File: src/rtl/seq_shift_add_multiplier_pkg.sv
// ---------------------------------------------------------------------------
// seq_shift_add_multiplier_pkg
//   Shared definitions for the sequential shift-and-add multiplier:
//   FSM state encoding and an elaboration-time clog2 used to size the
//   iteration counter.
// ---------------------------------------------------------------------------
package seq_shift_add_multiplier_pkg;

    localparam logic [1:0] ST_IDLE = 2'd0;
    localparam logic [1:0] ST_RUN  = 2'd1;
    localparam logic [1:0] ST_DONE = 2'd2;

    typedef enum logic [1:0] {
        IDLE = ST_IDLE,
        RUN  = ST_RUN,
        DONE = ST_DONE
    } state_t;

    // Number of bits needed to hold values 0..value-1 (ceil(log2(value))).
    function automatic int clog2(input int value);
        int width;
        int rem;
        width = 0;
        rem   = value - 1;
        while (rem > 0) begin
            width = width + 1;
            rem   = rem >> 1;
        end
        return width;
    endfunction

endpackage

File: src/rtl/seq_shift_add_multiplier_addern.sv
// ---------------------------------------------------------------------------
// addern
//   Parameterised N-bit ripple-carry adder.
//   Ports:
//     a, b  : N-bit addends
//     cin   : carry in
//     sum   : N-bit sum
//     cout  : carry out of the most significant bit
// ---------------------------------------------------------------------------
module addern #(
    parameter int N = 32
) (
    input  logic [N-1:0] a,
    input  logic [N-1:0] b,
    input  logic         cin,
    output logic [N-1:0] sum,
    output logic         cout
);

    always_comb begin
        logic carry;
        // NOTE: every output of a combinational block gets a value before any
        // conditional logic, so no path can leave it unassigned and infer a latch.
        sum   = '0;
        carry = cin;
        for (int i = 0; i < N; i++) begin
            sum[i] = a[i] ^ b[i] ^ carry;
            carry  = (a[i] & b[i]) | (carry & (a[i] ^ b[i]));
        end
        cout = carry;
    end

endmodule

File: src/rtl/seq_shift_add_multiplier.sv
// ---------------------------------------------------------------------------
// seq_shift_add_multiplier
//   Unsigned N x N -> 2N-bit multiplier, one shift-and-add step per clock,
//   reusing a single addern instance.
//   Ports:
//     clk     : clock, rising edge
//     rst_n   : asynchronous active-low reset
//     start   : request, accepted when busy=0 (IDLE or DONE)
//     a, b    : multiplicand / multiplier, captured on acceptance
//     busy    : high during the N iteration cycles
//     done    : one-cycle pulse, product valid
//     product : registered 2N-bit result, held until the next DONE
// ---------------------------------------------------------------------------
module seq_shift_add_multiplier
    import seq_shift_add_multiplier_pkg::*;
#(
    parameter int N = 32
) (
    input  logic           clk,
    input  logic           rst_n,
    input  logic           start,
    input  logic [N-1:0]   a,
    input  logic [N-1:0]   b,
    output logic           busy,
    output logic           done,
    output logic [2*N-1:0] product
);

    localparam int CW = clog2(N + 1);

    state_t          state;
    state_t          next_state;
    logic [N-1:0]    mcand;
    logic [N-1:0]    acc;
    logic [N-1:0]    mq;
    logic [CW-1:0]   count;

    logic            load;
    logic            step;
    logic            last;

    logic [N-1:0]    addend;
    logic [N-1:0]    sum;
    logic            cout;
    logic [2*N-1:0]  shifted;

    // Partial product only when the current multiplier LSB is set.
    assign addend = mq[0] ? mcand : '0;

    addern #(.N(N)) u_addern (
        .a    (acc),
        .b    (addend),
        .cin  (1'b0),
        .sum  (sum),
        .cout (cout)
    );

    // Right shift of {cout,sum,mq} by one; cout must survive into acc's MSB.
    assign shifted = {cout, sum, mq[N-1:1]};
    assign last    = (count == CW'(1));

    // NOTE: every register, including the datapath and the product copy, is
    // cleared by reset so nothing downstream ever sees X.
    always_ff @(posedge clk or negedge rst_n) begin
        if (!rst_n) begin
            state <= IDLE;
        end else begin
            // NOTE: sequential state uses non-blocking assignments so all
            // registers update together from pre-edge values.
            state <= next_state;
        end
    end

    always_comb begin
        next_state = state;
        busy       = 1'b0;
        done       = 1'b0;
        load       = 1'b0;
        step       = 1'b0;
        case (state)
            IDLE: begin
                if (start) begin
                    load       = 1'b1;
                    next_state = RUN;
                end
            end
            RUN: begin
                busy = 1'b1;
                step = 1'b1;
                if (last) begin
                    next_state = DONE;
                end
            end
            DONE: begin
                done = 1'b1;
                // Back-to-back acceptance straight out of DONE.
                if (start) begin
                    load       = 1'b1;
                    next_state = RUN;
                end else begin
                    next_state = IDLE;
                end
            end
            default: begin
                next_state = IDLE;
            end
        endcase
    end

    always_ff @(posedge clk or negedge rst_n) begin
        if (!rst_n) begin
            mcand   <= '0;
            acc     <= '0;
            mq      <= '0;
            count   <= '0;
            product <= '0;
        end else if (load) begin
            mcand <= a;
            mq    <= b;
            acc   <= '0;
            count <= CW'(N);
        end else if (step) begin
            {acc, mq} <= shifted;
            count     <= count - CW'(1);
            // product is only refreshed on entry to DONE, so it holds the
            // previous result while a new operation iterates.
            if (last) begin
                product <= shifted;
            end
        end
    end

endmodule

File: config.mk
export PLATFORM = ihp-sg13g2
export DESIGN_NAME = seq_shift_add_multiplier
export DESIGN_NICKNAME = d
export VERILOG_FILES = /design/src/rtl/seq_shift_add_multiplier_pkg.sv /design/src/rtl/seq_shift_add_multiplier_addern.sv /design/src/rtl/seq_shift_add_multiplier.sv
export SDC_FILE = /design/constraint.sdc
export NUM_CORES = 1
export LEC_CHECK = 0
export ABC_AREA = 1
export BUFFER_PORTS_ARGS = -buffer_cell sg13g2_buf_2
export CAP_MARGIN = 15
export CORE_ASPECT_RATIO = 0.75
export CORE_MARGIN = 20
export CORE_UTILIZATION = 40
export CTS_BUF_LIST = sg13g2_buf_8
export DETAILED_ROUTE_END_ITERATION = 10
export PLACE_DENSITY = 0.58
export SLEW_MARGIN = 25
export SYNTH_ARGS = -nofsm -noshare
export SYNTH_HDL_FRONTEND = slang
export SYNTH_HIERARCHICAL = 1
export SYNTH_SLANG_ARGS = --single-unit
File: constraint.sdc
create_clock -name clk -period 4.55 [get_ports clk]
set_input_delay 0.91 -clock clk [delete_from_list [all_inputs] [get_ports clk]]
set_output_delay 0.91 -clock clk [all_outputs]
set_load 0.1 [all_outputs]
File: ihp-sg13g2_excerpts/config.mk
# From ihp-sg13g2/config.mk (excerpt)
# The design's config.mk overrides what is set with ?=.
export DONT_USE_CELLS += \
sg13g2_lgcp_1 \
sg13g2_sighold \
sg13g2_slgcp_1 \
sg13g2_dfrbp_2
export IO_PLACER_V ?= Metal2
export IO_PLACER_H ?= Metal3
export MIN_ROUTING_LAYER    ?= Metal2
export MAX_ROUTING_LAYER    ?= Metal5
File: ihp-sg13g2_excerpts/tech.lef
# From ihp-sg13g2/lef/sg13g2_tech.lef (excerpt)
LAYER Metal2
  TYPE ROUTING ;
  DIRECTION VERTICAL ;
  PITCH 0.48 ;
  WIDTH 0.20 ;
END Metal2
LAYER Metal3
  TYPE ROUTING ;
  DIRECTION HORIZONTAL ;
  PITCH 0.42 ;
  WIDTH 0.20 ;
END Metal3
LAYER Metal4
  TYPE ROUTING ;
  DIRECTION VERTICAL ;
  PITCH 0.48 ;
  WIDTH 0.20 ;
END Metal4
LAYER Metal5
  TYPE ROUTING ;
  DIRECTION HORIZONTAL ;
  PITCH 0.42 ;
  WIDTH 0.20 ;
END Metal5
# From ihp-sg13g2/lef/sg13g2_stdcell.lef (excerpt)
SITE CoreSite
  CLASS CORE ;
  SIZE 0.48 BY 3.78 ;
END CoreSite
File: ihp-sg13g2_excerpts/setRC.tcl
# From ihp-sg13g2/setRC.tcl (excerpt)
# Resistance in kohm and capacitance in pF, per um of wire. Final timing uses extracted values instead.
set_layer_rc -layer Metal2 -resistance 2.53519E-03 -capacitance 1.69121E-04
set_layer_rc -layer Metal3 -resistance 1.54329E-03 -capacitance 1.82832E-04
set_layer_rc -layer Metal4 -resistance 6.31424E-04 -capacitance 1.66454E-04
set_layer_rc -layer Metal5 -resistance 6.84051E-04 -capacitance 8.57431E-05
set_wire_rc -signal -resistance 2.07259E-03 -capacitance 1.73072E-04
set_wire_rc -clock -resistance 2.48603E-03 -capacitance 1.44812E-04
File: ihp-sg13g2_excerpts/cells.lib
/* Parts of the Liberty data used for synthesis and timing (excerpt, values as in the source). It
   holds, for a selection of cell families, the type with the most total area after synthesis of run
   1. Some cells of the worst setup path after layout of run 1 are included. Delay tables are given
   for some arcs of that path, cut to the rows and columns near its slews and loads. Further tables
   are examples, with their first few index points only. Everything else is left out. */
/* ihp-sg13g2/lib/sg13g2_stdcell_typ_1p20V_25C.lib */
library (sg13g2_stdcell_typ_1p20V_25C) {
  delay_model : table_lookup;
  capacitive_load_unit (1,pf);
  leakage_power_unit : "1pW";
  time_unit : "1ns";
  voltage_unit : "1V";
  nom_temperature : 25;
  nom_voltage : 1.2;
  operating_conditions (sg13g2_stdcell_typ_1p20V_25C) {
    process : 1;
    temperature : 25;
    voltage : 1.2;
  }
  lu_table_template (TIMING_DELAY_7x7ds1) {
    variable_1 : input_net_transition;
    variable_2 : total_output_net_capacitance;
  }
  power_lut_template (passive_POWER_7x1ds1) {
    variable_1 : input_transition_time;
  }
  cell (sg13g2_dfrbpq_1) {
    area : 48.9888;
    cell_leakage_power : 510.516;
    pin (Q) {
      direction : "output";
      function : "IQ";
      timing () {
        related_pin : "CLK";
        timing_sense : non_unate;
        timing_type : rising_edge;
        cell_rise (TIMING_DELAY_7x7ds1) {
          index_1 ("0.0186, 0.0966");
          index_2 ("0.0234, 0.039");
          values ( \
            "0.221556, 0.264872", \
            "0.259702, 0.303134" \
          );
        }
      }
    }
    pin (CLK) {
      direction : "input";
      capacitance : 0.00276968;
      internal_power () {
        rise_power (passive_POWER_7x1ds1) {
          index_1 ("0.0186, 0.0966");
          values ( \
            "0.0110468, 0.0106605" \
          );
        }
      }
    }
    pin (D) {
      direction : "input";
      capacitance : 0.00141962;
    }
    pin (RESET_B) {
      direction : "input";
      capacitance : 0.00508666;
    }
    ff (IQ,IQN) {
      clear : "RESET_B'";
      clocked_on : "CLK";
      next_state : "D";
    }
  }
  cell (sg13g2_inv_1) {
    area : 5.4432;
    pin (Y) {
      direction : "output";
      function : "!(A)";
      timing () {
        related_pin : "A";
        timing_sense : negative_unate;
        timing_type : combinational;
        cell_rise (TIMING_DELAY_7x7ds1) {
          index_1 ("0.0186, 0.0966");
          index_2 ("0.001, 0.0234");
          values ( \
            "0.0205647, 0.0848969", \
            "0.0398334, 0.127379" \
          );
        }
      }
    }
    pin (A) {
      direction : "input";
      capacitance : 0.00286745;
    }
  }
  cell (sg13g2_nand2_1) {
    area : 7.2576;
    cell_leakage_power : 81.2456;
    pin (Y) {
      direction : "output";
      function : "!(A*B)";
      timing () {
        related_pin : "B";
        timing_sense : negative_unate;
        timing_type : combinational;
        cell_rise (TIMING_DELAY_7x7ds1) {
          index_1 ("0.0186, 0.0966, 0.174");
          index_2 ("0.001, 0.0234, 0.039");
          values ( \
            "0.0264791, 0.090237, 0.133536", \
            "0.0522366, 0.133473, 0.178013", \
            "0.0659379, 0.1681, 0.217453" \
          );
        }
      }
    }
    pin (A) {
      direction : "input";
      capacitance : 0.00288593;
    }
    pin (B) {
      direction : "input";
      capacitance : 0.00297812;
    }
  }
  cell (sg13g2_nand2_2) {
    area : 10.8864;
    pin (Y) {
      direction : "output";
      function : "!(A*B)";
      timing () {
        related_pin : "A";
        timing_sense : negative_unate;
        timing_type : combinational;
        cell_rise (TIMING_DELAY_7x7ds1) {
          index_1 ("0.0186, 0.0966");
          index_2 ("0.001, 0.0468");
          values ( \
            "0.0204448, 0.0866931", \
            "0.0389719, 0.129352" \
          );
        }
      }
    }
    pin (A) {
      direction : "input";
      capacitance : 0.00559162;
    }
    pin (B) {
      direction : "input";
      capacitance : 0.00571313;
    }
  }
  cell (sg13g2_nand3_1) {
    area : 9.072;
    pin (Y) {
      direction : "output";
      function : "!(A*B*C)";
      timing () {
        related_pin : "A";
        timing_sense : negative_unate;
        timing_type : combinational;
        cell_fall (TIMING_DELAY_7x7ds1) {
          index_1 ("0.0186, 0.0966, 0.174");
          index_2 ("0.001, 0.0234");
          values ( \
            "0.0439296, 0.180243", \
            "0.0694206, 0.217081", \
            "0.0856332, 0.252329" \
          );
        }
      }
    }
    pin (A) {
      direction : "input";
      capacitance : 0.00287977;
    }
    pin (B) {
      direction : "input";
      capacitance : 0.00300949;
    }
    pin (C) {
      direction : "input";
      capacitance : 0.00297917;
    }
  }
  cell (sg13g2_nand4_1) {
    area : 10.8864;
    pin (Y) {
      direction : "output";
      function : "!(A*B*C*D)";
      timing () {
        related_pin : "D";
        timing_sense : negative_unate;
        timing_type : combinational;
        cell_fall (TIMING_DELAY_7x7ds1) {
          index_1 ("0.0186, 0.0966, 0.174");
          index_2 ("0.001, 0.0234, 0.039");
          values ( \
            "0.0829563, 0.26089, 0.383439", \
            "0.108794, 0.289985, 0.412895", \
            "0.1265, 0.313436, 0.436884" \
          );
        }
      }
    }
    pin (A) {
      direction : "input";
      capacitance : 0.00287103;
    }
    pin (B) {
      direction : "input";
      capacitance : 0.00301034;
    }
    pin (C) {
      direction : "input";
      capacitance : 0.00302907;
    }
    pin (D) {
      direction : "input";
      capacitance : 0.00299934;
    }
  }
  cell (sg13g2_o21ai_1) {
    area : 9.072;
    cell_leakage_power : 126.64;
    pin (Y) {
      direction : "output";
      function : "!((A1+A2)*B1)";
    }
    pin (A1) {
      direction : "input";
      capacitance : 0.00337155;
    }
    pin (A2) {
      direction : "input";
      capacitance : 0.0033406;
    }
    pin (B1) {
      direction : "input";
      capacitance : 0.00320963;
    }
  }
  cell (sg13g2_xor2_1) {
    area : 14.5152;
    cell_leakage_power : 184.817;
    pin (X) {
      direction : "output";
      function : "(A^B)";
      timing () {
        related_pin : "B";
        timing_sense : non_unate;
        timing_type : combinational;
        cell_fall (TIMING_DELAY_7x7ds1) {
          index_1 ("0.0186, 0.0966");
          index_2 ("0.001, 0.0234, 0.039");
          values ( \
            "0.0390439, 0.134151, 0.198205", \
            "0.0684126, 0.17613, 0.240803" \
          );
        }
      }
    }
    pin (A) {
      direction : "input";
      capacitance : 0.00574527;
    }
    pin (B) {
      direction : "input";
      capacitance : 0.00513561;
    }
  }
}
# The excerpt's cells in the synthesized netlist of run 1
# synth_cell_usage
cell,n,total_area_um2
dfrbpq_1,168,8230.1
nand2_1,277,2010.4
xor2_1,61,885.4
nand4_1,64,696.7
nand2_2,61,664.1
o21ai_1,65,589.7
inv_1,75,408.2
nand3_1,6,54.4
other types (15),170,1796.1
total,947,15335.2

# Cell delays on the worst setup path of the routed design of run 1
# Extracted parasitics: loads include the wires, and delays are computed at the effective capacitance, not at the whole load.
# layout_path_start
path_type,register -> register
launch_clk_at_ns,0.3034
# layout_arcs
cell,arc,edges,wire_delay_in_ns,in_slew_ns,fanout,output_load_pF,cell_delay_ns
dfrbpq_1,CLK to Q,rise to rise,0.0000,0.0264,7,0.0260,0.2326
nand2_1,A to Y,rise to fall,0.0003,0.1115,1,0.0033,0.0674
inv_1,A to Y,fall to rise,0.0000,0.0472,2,0.0091,0.0540
xor2_1,B to X,rise to fall,0.0000,0.0483,2,0.0109,0.0943
nand2_1,B to Y,fall to rise,0.0001,0.0831,1,0.0072,0.0692
nand2_2,A to Y,rise to fall,0.0001,0.0522,2,0.0129,0.0652
nand2_2,A to Y,fall to rise,0.0002,0.0537,1,0.0085,0.0415
nand2_2,A to Y,rise to fall,0.0001,0.0447,2,0.0126,0.0619
nand2_2,A to Y,fall to rise,0.0001,0.0516,1,0.0064,0.0373
nand2_2,A to Y,rise to fall,0.0001,0.0412,2,0.0125,0.0606
nand2_2,A to Y,fall to rise,0.0001,0.0509,1,0.0074,0.0387
nand2_2,A to Y,rise to fall,0.0001,0.0416,2,0.0120,0.0594
[43 not listed],-,-,-,-,-,-,-
nand2_2,A to Y,rise to fall,0.0001,0.0450,2,0.0125,0.0617
nand2_2,A to Y,fall to rise,0.0001,0.0514,1,0.0070,0.0382
nand2_2,A to Y,rise to fall,0.0001,0.0420,2,0.0124,0.0606
nand2_2,A to Y,fall to rise,0.0001,0.0506,1,0.0070,0.0380
nand2_2,A to Y,rise to fall,0.0001,0.0427,2,0.0115,0.0587
nand2_2,A to Y,fall to rise,0.0001,0.0482,1,0.0062,0.0361
nand2_2,A to Y,rise to fall,0.0000,0.0403,2,0.0126,0.0605
nand2_2,A to Y,fall to rise,0.0001,0.0510,2,0.0108,0.0444
nand3_1,A to Y,rise to fall,0.0001,0.0479,1,0.0035,0.0691
nand2_1,B to Y,fall to rise,0.0000,0.0590,2,0.0071,0.0598
nand4_1,D to Y,rise to fall,0.0000,0.0479,1,0.0034,0.1118
nand2_1,B to Y,fall to rise,0.0000,0.0966,1,0.0018,0.0551
# layout_path_end
arrival_ns,3.9938
t_required_ns,4.7314
path_slack_ns,0.7376

==> results.cfg, run 1 <==
[setup_path]
cp_slowest_cell = dfrbpq_1
cp-start-kind = register
max_stage_delay_ps = 230
path_class = register to register
crit_required_ps = 4730
crit_path_max_fanout = 7
arrival_ps = 3990
critPathCaptureType = register
cpMostUsedCell = nand2_2

[cells_and_area]
fillers = 2231
final_util_pct = 47.9
area_delta_synth_final_pct = 17.1
nets = 1242
num_antenna_cells = 0
layout-drive-gt1-share_pct = 20.9

[synth]
yosysTopAreaCellShare_pct = 53.7
syn_area_um2 = 15300
avgSynthCellArea_um2 = 16.2
synth_fp_nets = 1014
synth_top_area_cell = dfrbpq_1
ys_ff_latch = 168
yosys_warnings = 4
yosysSeqAreaShare_pct = 53.7
synth_cell_types = 23
synth_cells = 947
ys.flop_type = dfrbpq_1
synth.area.top_cells = dfrbpq_1, nand2_1, xor2_1

[sta]
slew_headroom_pct = 89.1
worstMarginPinSlew_ps = 274
setup_slack_ps = 738
fmax_mhz = 262
rsz0062_at_grt = no
period_share_pct = 83.8
period_minus_slack_ps = 3810
finalClockSkew_ps = 9.47
final_max_slew_viol_count = 0
drv_fanout = 1
setup_viol = 0
final_hold_viol_count = 0
setup_tns_ps = 0
timing.hold.ws_ps = 283

[floorplanning]
die_h_um = 210
pin_count = 133
die-area_um2 = 55800
fp.coreArea_um2 = 37500
std_cell_rows = 44
initial_utilization_pct = 40.9
die_w_um = 266
nWellTaps = 0

[hold_path]
hold_path.class = register to register

[routing]
dr.pass1.iters = 4
wl_metal3_um = 14300
routed_via_density = 5.63
vias = 6647
wl_um = 29200
first_iter_violations = 169
wire_per_inst_um = 24.8
postRouteAntennaNets = 0
drt-metal2-wl_um = 14700
route.metal4.wl_um = 218
drc = 0

[global_route]
grt_util_metal4_pct = 0
grt-busiest-layer = Metal2
grt_pass1_wl_um = 46100
use_metal3_pct = 12.6
grt_max_degree = 17
gr-usage-all-layers_pct = 6.91
antenna_found_initial = 0
first_global_vias = 7224
grt-ovfl-total = 0
metal2_usage_pct = 15.2

[placed_design]
place_hpwl_um = 23000
pre_cts_slack_ps = 748
io_buffer_count = 132
place.gp.congestion = 0.511

[pwr]
ir_drop_mv = 6.77
leakagePower_nw = 1320
finalPower_mw = 7.59
power_density_nw_per_um2 = 422

[clocking]
cts_setup_buffers = 0
cts_inserted_buffers = 49
cts_resized = 0
clockRootBuffer = buf_8
clk_pin_slew_ps = 30
insertion_delay_ps = 310
cts_sinks = 168
cts_hold_buf = 0
max-clock-path-buffers = 3
cts_tree = done
h-tree-depth = 5

[status]
outcome = finished with violations
violations = fanout limit

[flow_run]
maxCapViolCount = 0
-- area by class of cell --
class / count / area (um2) / share of cell area [%]
Sequential cell: 168 / 8230 / 45.8
Multi-Input combinational cell: 645 / 6160 / 34.3
Timing Repair Buffer: 234 / 1940 / 10.8
Clock buffer: 49 / 1160 / 6.44
Inverter: 76 / 419 / 2.33
Clock inverter: 8 / 43.5 / 0.242
Tie cell: 1 / 7.26 / 0.0404
-- kinds of logic after synthesis --
logic type,synth area share [%]
other cells,0.0473
compound gates,5.89
mux,3.79
xor+xnor,5.96
simple gates,24.6
buf+inv,6.09
flops,53.7
-- layout by cell type, fill, tap and decap left out, drive strengths merged --
| cell | n |
|---|---|
| a21oi | 31 |
| a22oi | 3 |
| buf | 283 |
| dfrbpq | 168 |
| inv | 84 |
| mux2 | 32 |
| nand2 | 338 |
| nand2b | 1 |
| nand3 | 6 |
| nand4 | 64 |
| nor2 | 38 |
| nor2b | 2 |
| nor3 | 2 |
| o21ai | 65 |
| tielo | 1 |
| xnor2 | 2 |
| xor2 | 61 |
-- path summary, 6_finish.rpt --
kind	depth (start not counted)	slack [ps]	end	startpoint
worst max-delay path	66	740	product[62]	mq[0]
worst min-delay path	2	280	product[7]	product[7]
worst max register to register	66	740	product[62]	mq[0]
worst min register to register	2	280	product[7]	product[7]
max in group asynchronous	5	2710	mcand[3]	rst_n
min in group asynchronous	1	820	product[28]	rst_n
-- worst max-delay path: cells and delay by family, from the launching register on --
kind	cells	cell delay, ps
flip-flops	1	230
AND/OR/NAND/NOR	64	3370
XOR/XNOR	1	90
buffers and inverters	1	50
-- where the power goes --
group	internal [mW]	switching, mW
logic	0.916	2.09
clock network	0.793	0.440
registers	3.05	0.298
-- cell usage after synthesis (2+ instances only) --
master / number
nor2_2: 3
nand3_1: 6
o21ai_1: 65
xnor2_1: 2
inv_1: 75
nor2b_1: 2
nand4_1: 64
nand2_1: 277
buf_2: 28
nand2_2: 61
nor2_1: 35
mux2_1: 32
a22oi_1: 3
buf_1: 22
a21oi_1: 31
xor2_1: 61
dfrbpq_1: 168
buf_4: 7
-- stage by stage --
| stage | instances | instance area (um2) |
|---|---|---|
| after floorplan | 947 | 15300 |
| after global placement | 1124 | 16800 |
| after detailed placement | 1124 | 16800 |
| after CTS | 1181 | 18000 |
| after global routing | 1181 | 18000 |
| final | 1181 | 18000 |
-- flip-flops by register name, summed over array words and instances (netlist names) --
signal	count
mq	32
count	6
product	64
state	2
mcand	32
acc	32
-- per-layer routing --
| layer | share of wire (%) | up-vias |
|---|---|---|
| Metal2 | 50 | 2974 |
| Metal3 | 49 | 37 |
| Metal5 | 0 | - |
| Metal1 | - | 3636 |
| Metal4 | 0.75 | 0 |
Power figures use the tool's default switching activity.
==> inputs of run 2 (changes only) <==
PLACE_DENSITY = 0.61   (was 0.58)
clock period = 3.1 ns   (was 4.55 ns; I/O delays follow)
==> run 2 against run 1 <==
Effect of this change:
- the run ends with fanout limit, setup timing unresolved
- first-iteration DRC count is 8.3% higher
- sequential cell count stayed put
- non-clock buffer count is 87 higher
- critical endpoint is now product[61]
==> results.cfg, run 2 (same netlist as run 1, synthesis figures left out) <==
[global_route]
antenna_found_initial = 0
gr-usage-all-layers_pct = 7.26
grt_pass1_wl_um = 48200
first_global_vias = 7456
metal2_usage_pct = 16.4
grt_util_metal4_pct = 0.0610
grt-ovfl-total = 0
use_metal3_pct = 12.8
grt-busiest-layer = Metal2
grt_max_degree = 17

[hold_path]
min_path_cells = 2
hold_path.class = register to register
hold_path_end = product[7]
min_from = product[7]

[setup_path]
regToRegStartpoint = mq[0]
cpMostUsedCell = nand2_2
r2r-end = product[61]
cp_slowest_cell = dfrbpq_2
r2r_cells = 66
cp-start-kind = register
critPathCaptureType = register
path_class = register to register
r2r_slack_ps = -340
crit_required_ps = 3290
max_stage_delay_ps = 200
arrival_ps = 3630
crit_path_max_fanout = 5

[sta]
worstMarginPinSlew_ps = 334
period_share_pct = 111
rsz0062_at_grt = yes
setup_slack_ps = -338
drv_fanout = 1
slew_headroom_pct = 86.7
finalClockSkew_ps = 6.35
final_max_slew_viol_count = 0
final_hold_viol_count = 0
setup_viol = 14
setup_tns_ps = -3240
fmax_mhz = 291
period_minus_slack_ps = 3440

[clocking]
cts_sinks = 168
clockRootBuffer = buf_8
cts_hold_buf = 0
cts_tree = done
max-clock-path-buffers = 3
h-tree-depth = 5
insertion_delay_ps = 310
clk_pin_slew_ps = 30
cts_inserted_buffers = 49

[routing]
first_iter_violations = 183
wl_um = 30600
dr.pass1.iters = 4
drc = 0
postRouteAntennaNets = 0
route.metal4.wl_um = 341
wire_per_inst_um = 24.1
vias = 6929
routed_via_density = 5.46
wl_metal3_um = 14500
drt-metal2-wl_um = 15800

[floorplanning]
nWellTaps = 0
std_cell_rows = 44
initial_utilization_pct = 40.9
die_w_um = 266
pin_count = 133
die-area_um2 = 55800
fp.coreArea_um2 = 37500
die_h_um = 210

[flow_run]
maxCapViolCount = 0

[cells_and_area]
largest_reg_flops = 64
mostFrequentLayoutCells = nand2_1, buf_1, dfrbpq_1
nets = 1329
num_antenna_cells = 0
layout-drive-gt1-share_pct = 20.3
area_delta_synth_final_pct = 21.4
top_register = product
final_common_cell = nand2_1

[pwr]
leakagePower_nw = 1290
ir_drop_mv = 33.3
power_density_nw_per_um2 = 616

[status]
violations = fanout limit, setup timing
outcome = finished with violations

[placed_design]
place_hpwl_um = 23600
pre_cts_slack_ps = -386
io_buffer_count = 132
place.gp.congestion = 0.505
[run 2: cell types whose count changed in the layout (fill, tap and decap cells not counted)]
cell	previous run	this run
dfrbpq_1	168	167
nand2_2	61	68
buf_2	132	133
dfrbpq_2	0	1
inv_2	0	2
nand2_1	277	270
buf_1	102	188
inv_1	83	81
[run 2: worst max-delay path by stage]
stage / to / start / slack, ps / cells after the start
finish: product[61] / mq[0] / -340 / 66
global route: product[63] / mq[0] / -740 / 67
CTS: product[63] / mq[0] / -300 / 68
detailed placement: product[63] / mq[0] / -390 / 68
global placement: product[63] / mq[0] / -310 / 67
floorplan: product[62] / mq[0] / -410 / 68
[run 2: layout make-up]
cell class,instances,area (um2)
clock inverters,8,43.5
multi-input cells,645,6190
inverters,76,423
tie cells,1,7.26
fillers,2220,18900
flip-flops and latches,168,8230
repair buffers,321,2570
clock buffers,49,1160
[run 2: critical path: cells and delay by family (launching register included)]
family | cells | cell delay [ps]
AOI/OAI and AO/OA | 1 | 60
xor gates and xnor gates | 1 | 120
buffers and inverters | 2 | 110
DFF | 1 | 200
and+or+nand+nor | 62 | 2840
[run 2: repair_timing]
| action | in CTS | in global routing |
|---|---|---|
| endpoints found under the setup margin | 13 | 22 |
| pin swaps | 9 | 9 |
| setup buffers | 26 | 11 |
| gates resized for setup | 3 | 3 |
[run 2: power by group]
group	switching, mW	total [mW]	internal, mW
Sequential	0.425	4.90	4.47
Combinational	3.20	4.75	1.55
Clock	0.654	1.82	1.16
[run 2: per-layer routing]
layer / share of wire (%) / vias to the layer above
Metal2: 52 / 3065
Metal3: 47 / 53
Metal1: - / 3811
Metal4: 1.1 / 0
Metal5: 0 / -
[run 2: through the flow]
step	utilization (%)	hold WS [ps]	total power [mW]	cell area (um2)	instances
after floorplan	-	279	8.39	15400	947
after CTS	49.5	287	11.5	18600	1265
final	49.6	283	11.5	18600	1268
after detailed placement	45.8	278	9.57	17200	1183
after global placement	45.8	277	9.50	17200	1183
after global routing	49.6	295	12.1	18600	1268
==> inputs of run 3 (changes only) <==
CORE_UTILIZATION = 53   (was 40)
PLACE_DENSITY = 0.78   (was 0.61)
==> run 3 against run 2 <==
Effect of this change:
- the run still ends with fanout limit, setup timing unresolved
- die area fell by 21%
- wire length fell by 1.1%
- critical path depth rose by 2
- global-route usage is 1.9 points higher
- register-to-register slack got worse by 150 ps
- sequential share of layout area shrank 0.18 points
- maximum frequency is 4.3% lower
- via count up 2.5%
- sequential power about the same
- largest cell class unchanged
==> results.cfg, run 3 (same netlist as run 1, synthesis figures left out) <==
[routing]
wl_um = 30300
wl_metal3_um = 13600
vias = 7102
drc = 0
first_iter_violations = 496
routed_via_density = 5.56
route.metal4.wl_um = 831
postRouteAntennaNets = 0
wire_per_inst_um = 23.7
drt-metal2-wl_um = 15800
dr.pass1.iters = 5

[global_route]
grt-ovfl-total = 0
gr-usage-all-layers_pct = 9.18
grt_max_degree = 17
first_global_vias = 7390
antenna_found_initial = 0
grt_pass1_wl_um = 48200

[cells_and_area]
nets = 1338
mostFrequentLayoutCells = nand2_1, buf_1, dfrbpq_1
largest_reg_flops = 64
layout-drive-gt1-share_pct = 20.3
stdcell_count = 1277
final_common_cell = nand2_1
final_util_pct = 66.5
area_delta_synth_final_pct = 21.9
top_register = product
num_antenna_cells = 0

[sta]
period_minus_slack_ps = 3590
period_share_pct = 116
final_hold_viol_count = 0
fmax_mhz = 278
drv_fanout = 1
timing.hold.ws_ps = 284
worstMarginPinSlew_ps = 307
rsz0062_at_grt = yes
setup_slack_ps = -491
finalClockSkew_ps = 5.49
slew_headroom_pct = 87.7
setup_viol = 16
final_max_slew_viol_count = 0

[flow_run]
maxCapViolCount = 0

[hold_path]
hold_path.class = register to register

[status]
outcome = finished with violations
violations = fanout limit, setup timing

[setup_path]
cpMostUsedCell = nand2_2
path_class = register to register
max_stage_delay_ps = 200
crit_path_max_fanout = 4
cp-start-kind = register
arrival_ps = 3770
critPathCaptureType = register
crit_required_ps = 3280
cp_slowest_cell = dfrbpq_2

[placed_design]
place_hpwl_um = 22400
io_buffer_count = 132
place.gp.congestion = 0.504
dp_cells = 1174

[clocking]
cts_sinks = 168
max-clock-path-buffers = 3
cts_tree = done
clockRootBuffer = buf_8
clk_pin_slew_ps = 30
cts_hold_buf = 0
h-tree-depth = 5
insertion_delay_ps = 300
cts_inserted_buffers = 49

[floorplanning]
die_h_um = 187
initial_utilization_pct = 54.5
pin_count = 133
fp.coreArea_um2 = 28100
std_cell_rows = 38
die_w_um = 236
nWellTaps = 0
die-area_um2 = 44300

[pwr]
ir_drop_mv = 10.5
power_density_nw_per_um2 = 620
leakagePower_nw = 713
finalPower_mw = 11.6
run 3: cell types whose count changed in the layout (fill, tap and decap cells not counted):
cell     delta
nand2_2     -1
buf_1       +7
buf_4       +2
nand2_1     +1
run 3: final cells by class:
| cell class | count | area, um2 |
|---|---|---|
| clock buffers | 49 | 1160 |
| repair buffers | 330 | 2650 |
| fillers | 1396 | 9430 |
| inverters | 76 | 423 |
| tie cells | 1 | 7.26 |
| multi-input cells | 645 | 6190 |
| clock inverters | 8 | 43.5 |
| flip-flops and latches | 168 | 8230 |
run 3: worst max-delay path: cells and delay by family (launching register included):
family                 cells  cell delay, ps
AND/OR/NAND/NOR           65            3060
buffers and inverters      2             140
flip-flops                 1             200
XOR/XNOR                   1             120
run 3: per-stage QoR:
stage / setup TNS [ps] / area [um2] / worst slack, ps
floorplan: -3340 / 15400 / -412
global placement: -2050 / 17100 / -298
detailed placement: -3740 / 17100 / -445
CTS: -3170 / 18800 / -324
global route: -11260 / 18700 / -827
finish: -5150 / 18700 / -491
run 3: metal layers:
metal | up-vias | share of wire [%] | track usage [%]
Metal1 | 3835 | - | -
Metal5 | - | 0.040 | 0
Metal4 | 2 | 2.7 | 0.358
Metal3 | 126 | 45 | 15.1
Metal2 | 3139 | 52 | 22.0
run 3: worst paths after layout:
check                           start     endpoint  slack, ps  depth (start not counted)
setup / recovery                mq[0]  product[63]       -490                         68
hold / removal             product[9]   product[9]        280                          2
setup reg to reg                mq[0]  product[63]       -490                         68
hold reg to reg            product[9]   product[9]        280                          2
max in group asynchronous       rst_n     count[4]       1790                          4
min in group asynchronous       rst_n  product[29]        700                          2
run 3: report_power, final:
part | internal, mW | switching [mW]
clock | 1.16 | 0.635
combinational | 1.61 | 3.27
sequential | 4.47 | 0.437
total | 7.25 | 4.34
run 3: timing repair:
item,4_1_cts,5_1_grt
gates resized for setup,2,6
setup endpoints to repair,14,25
pin swaps,12,13
setup buffers,58,16
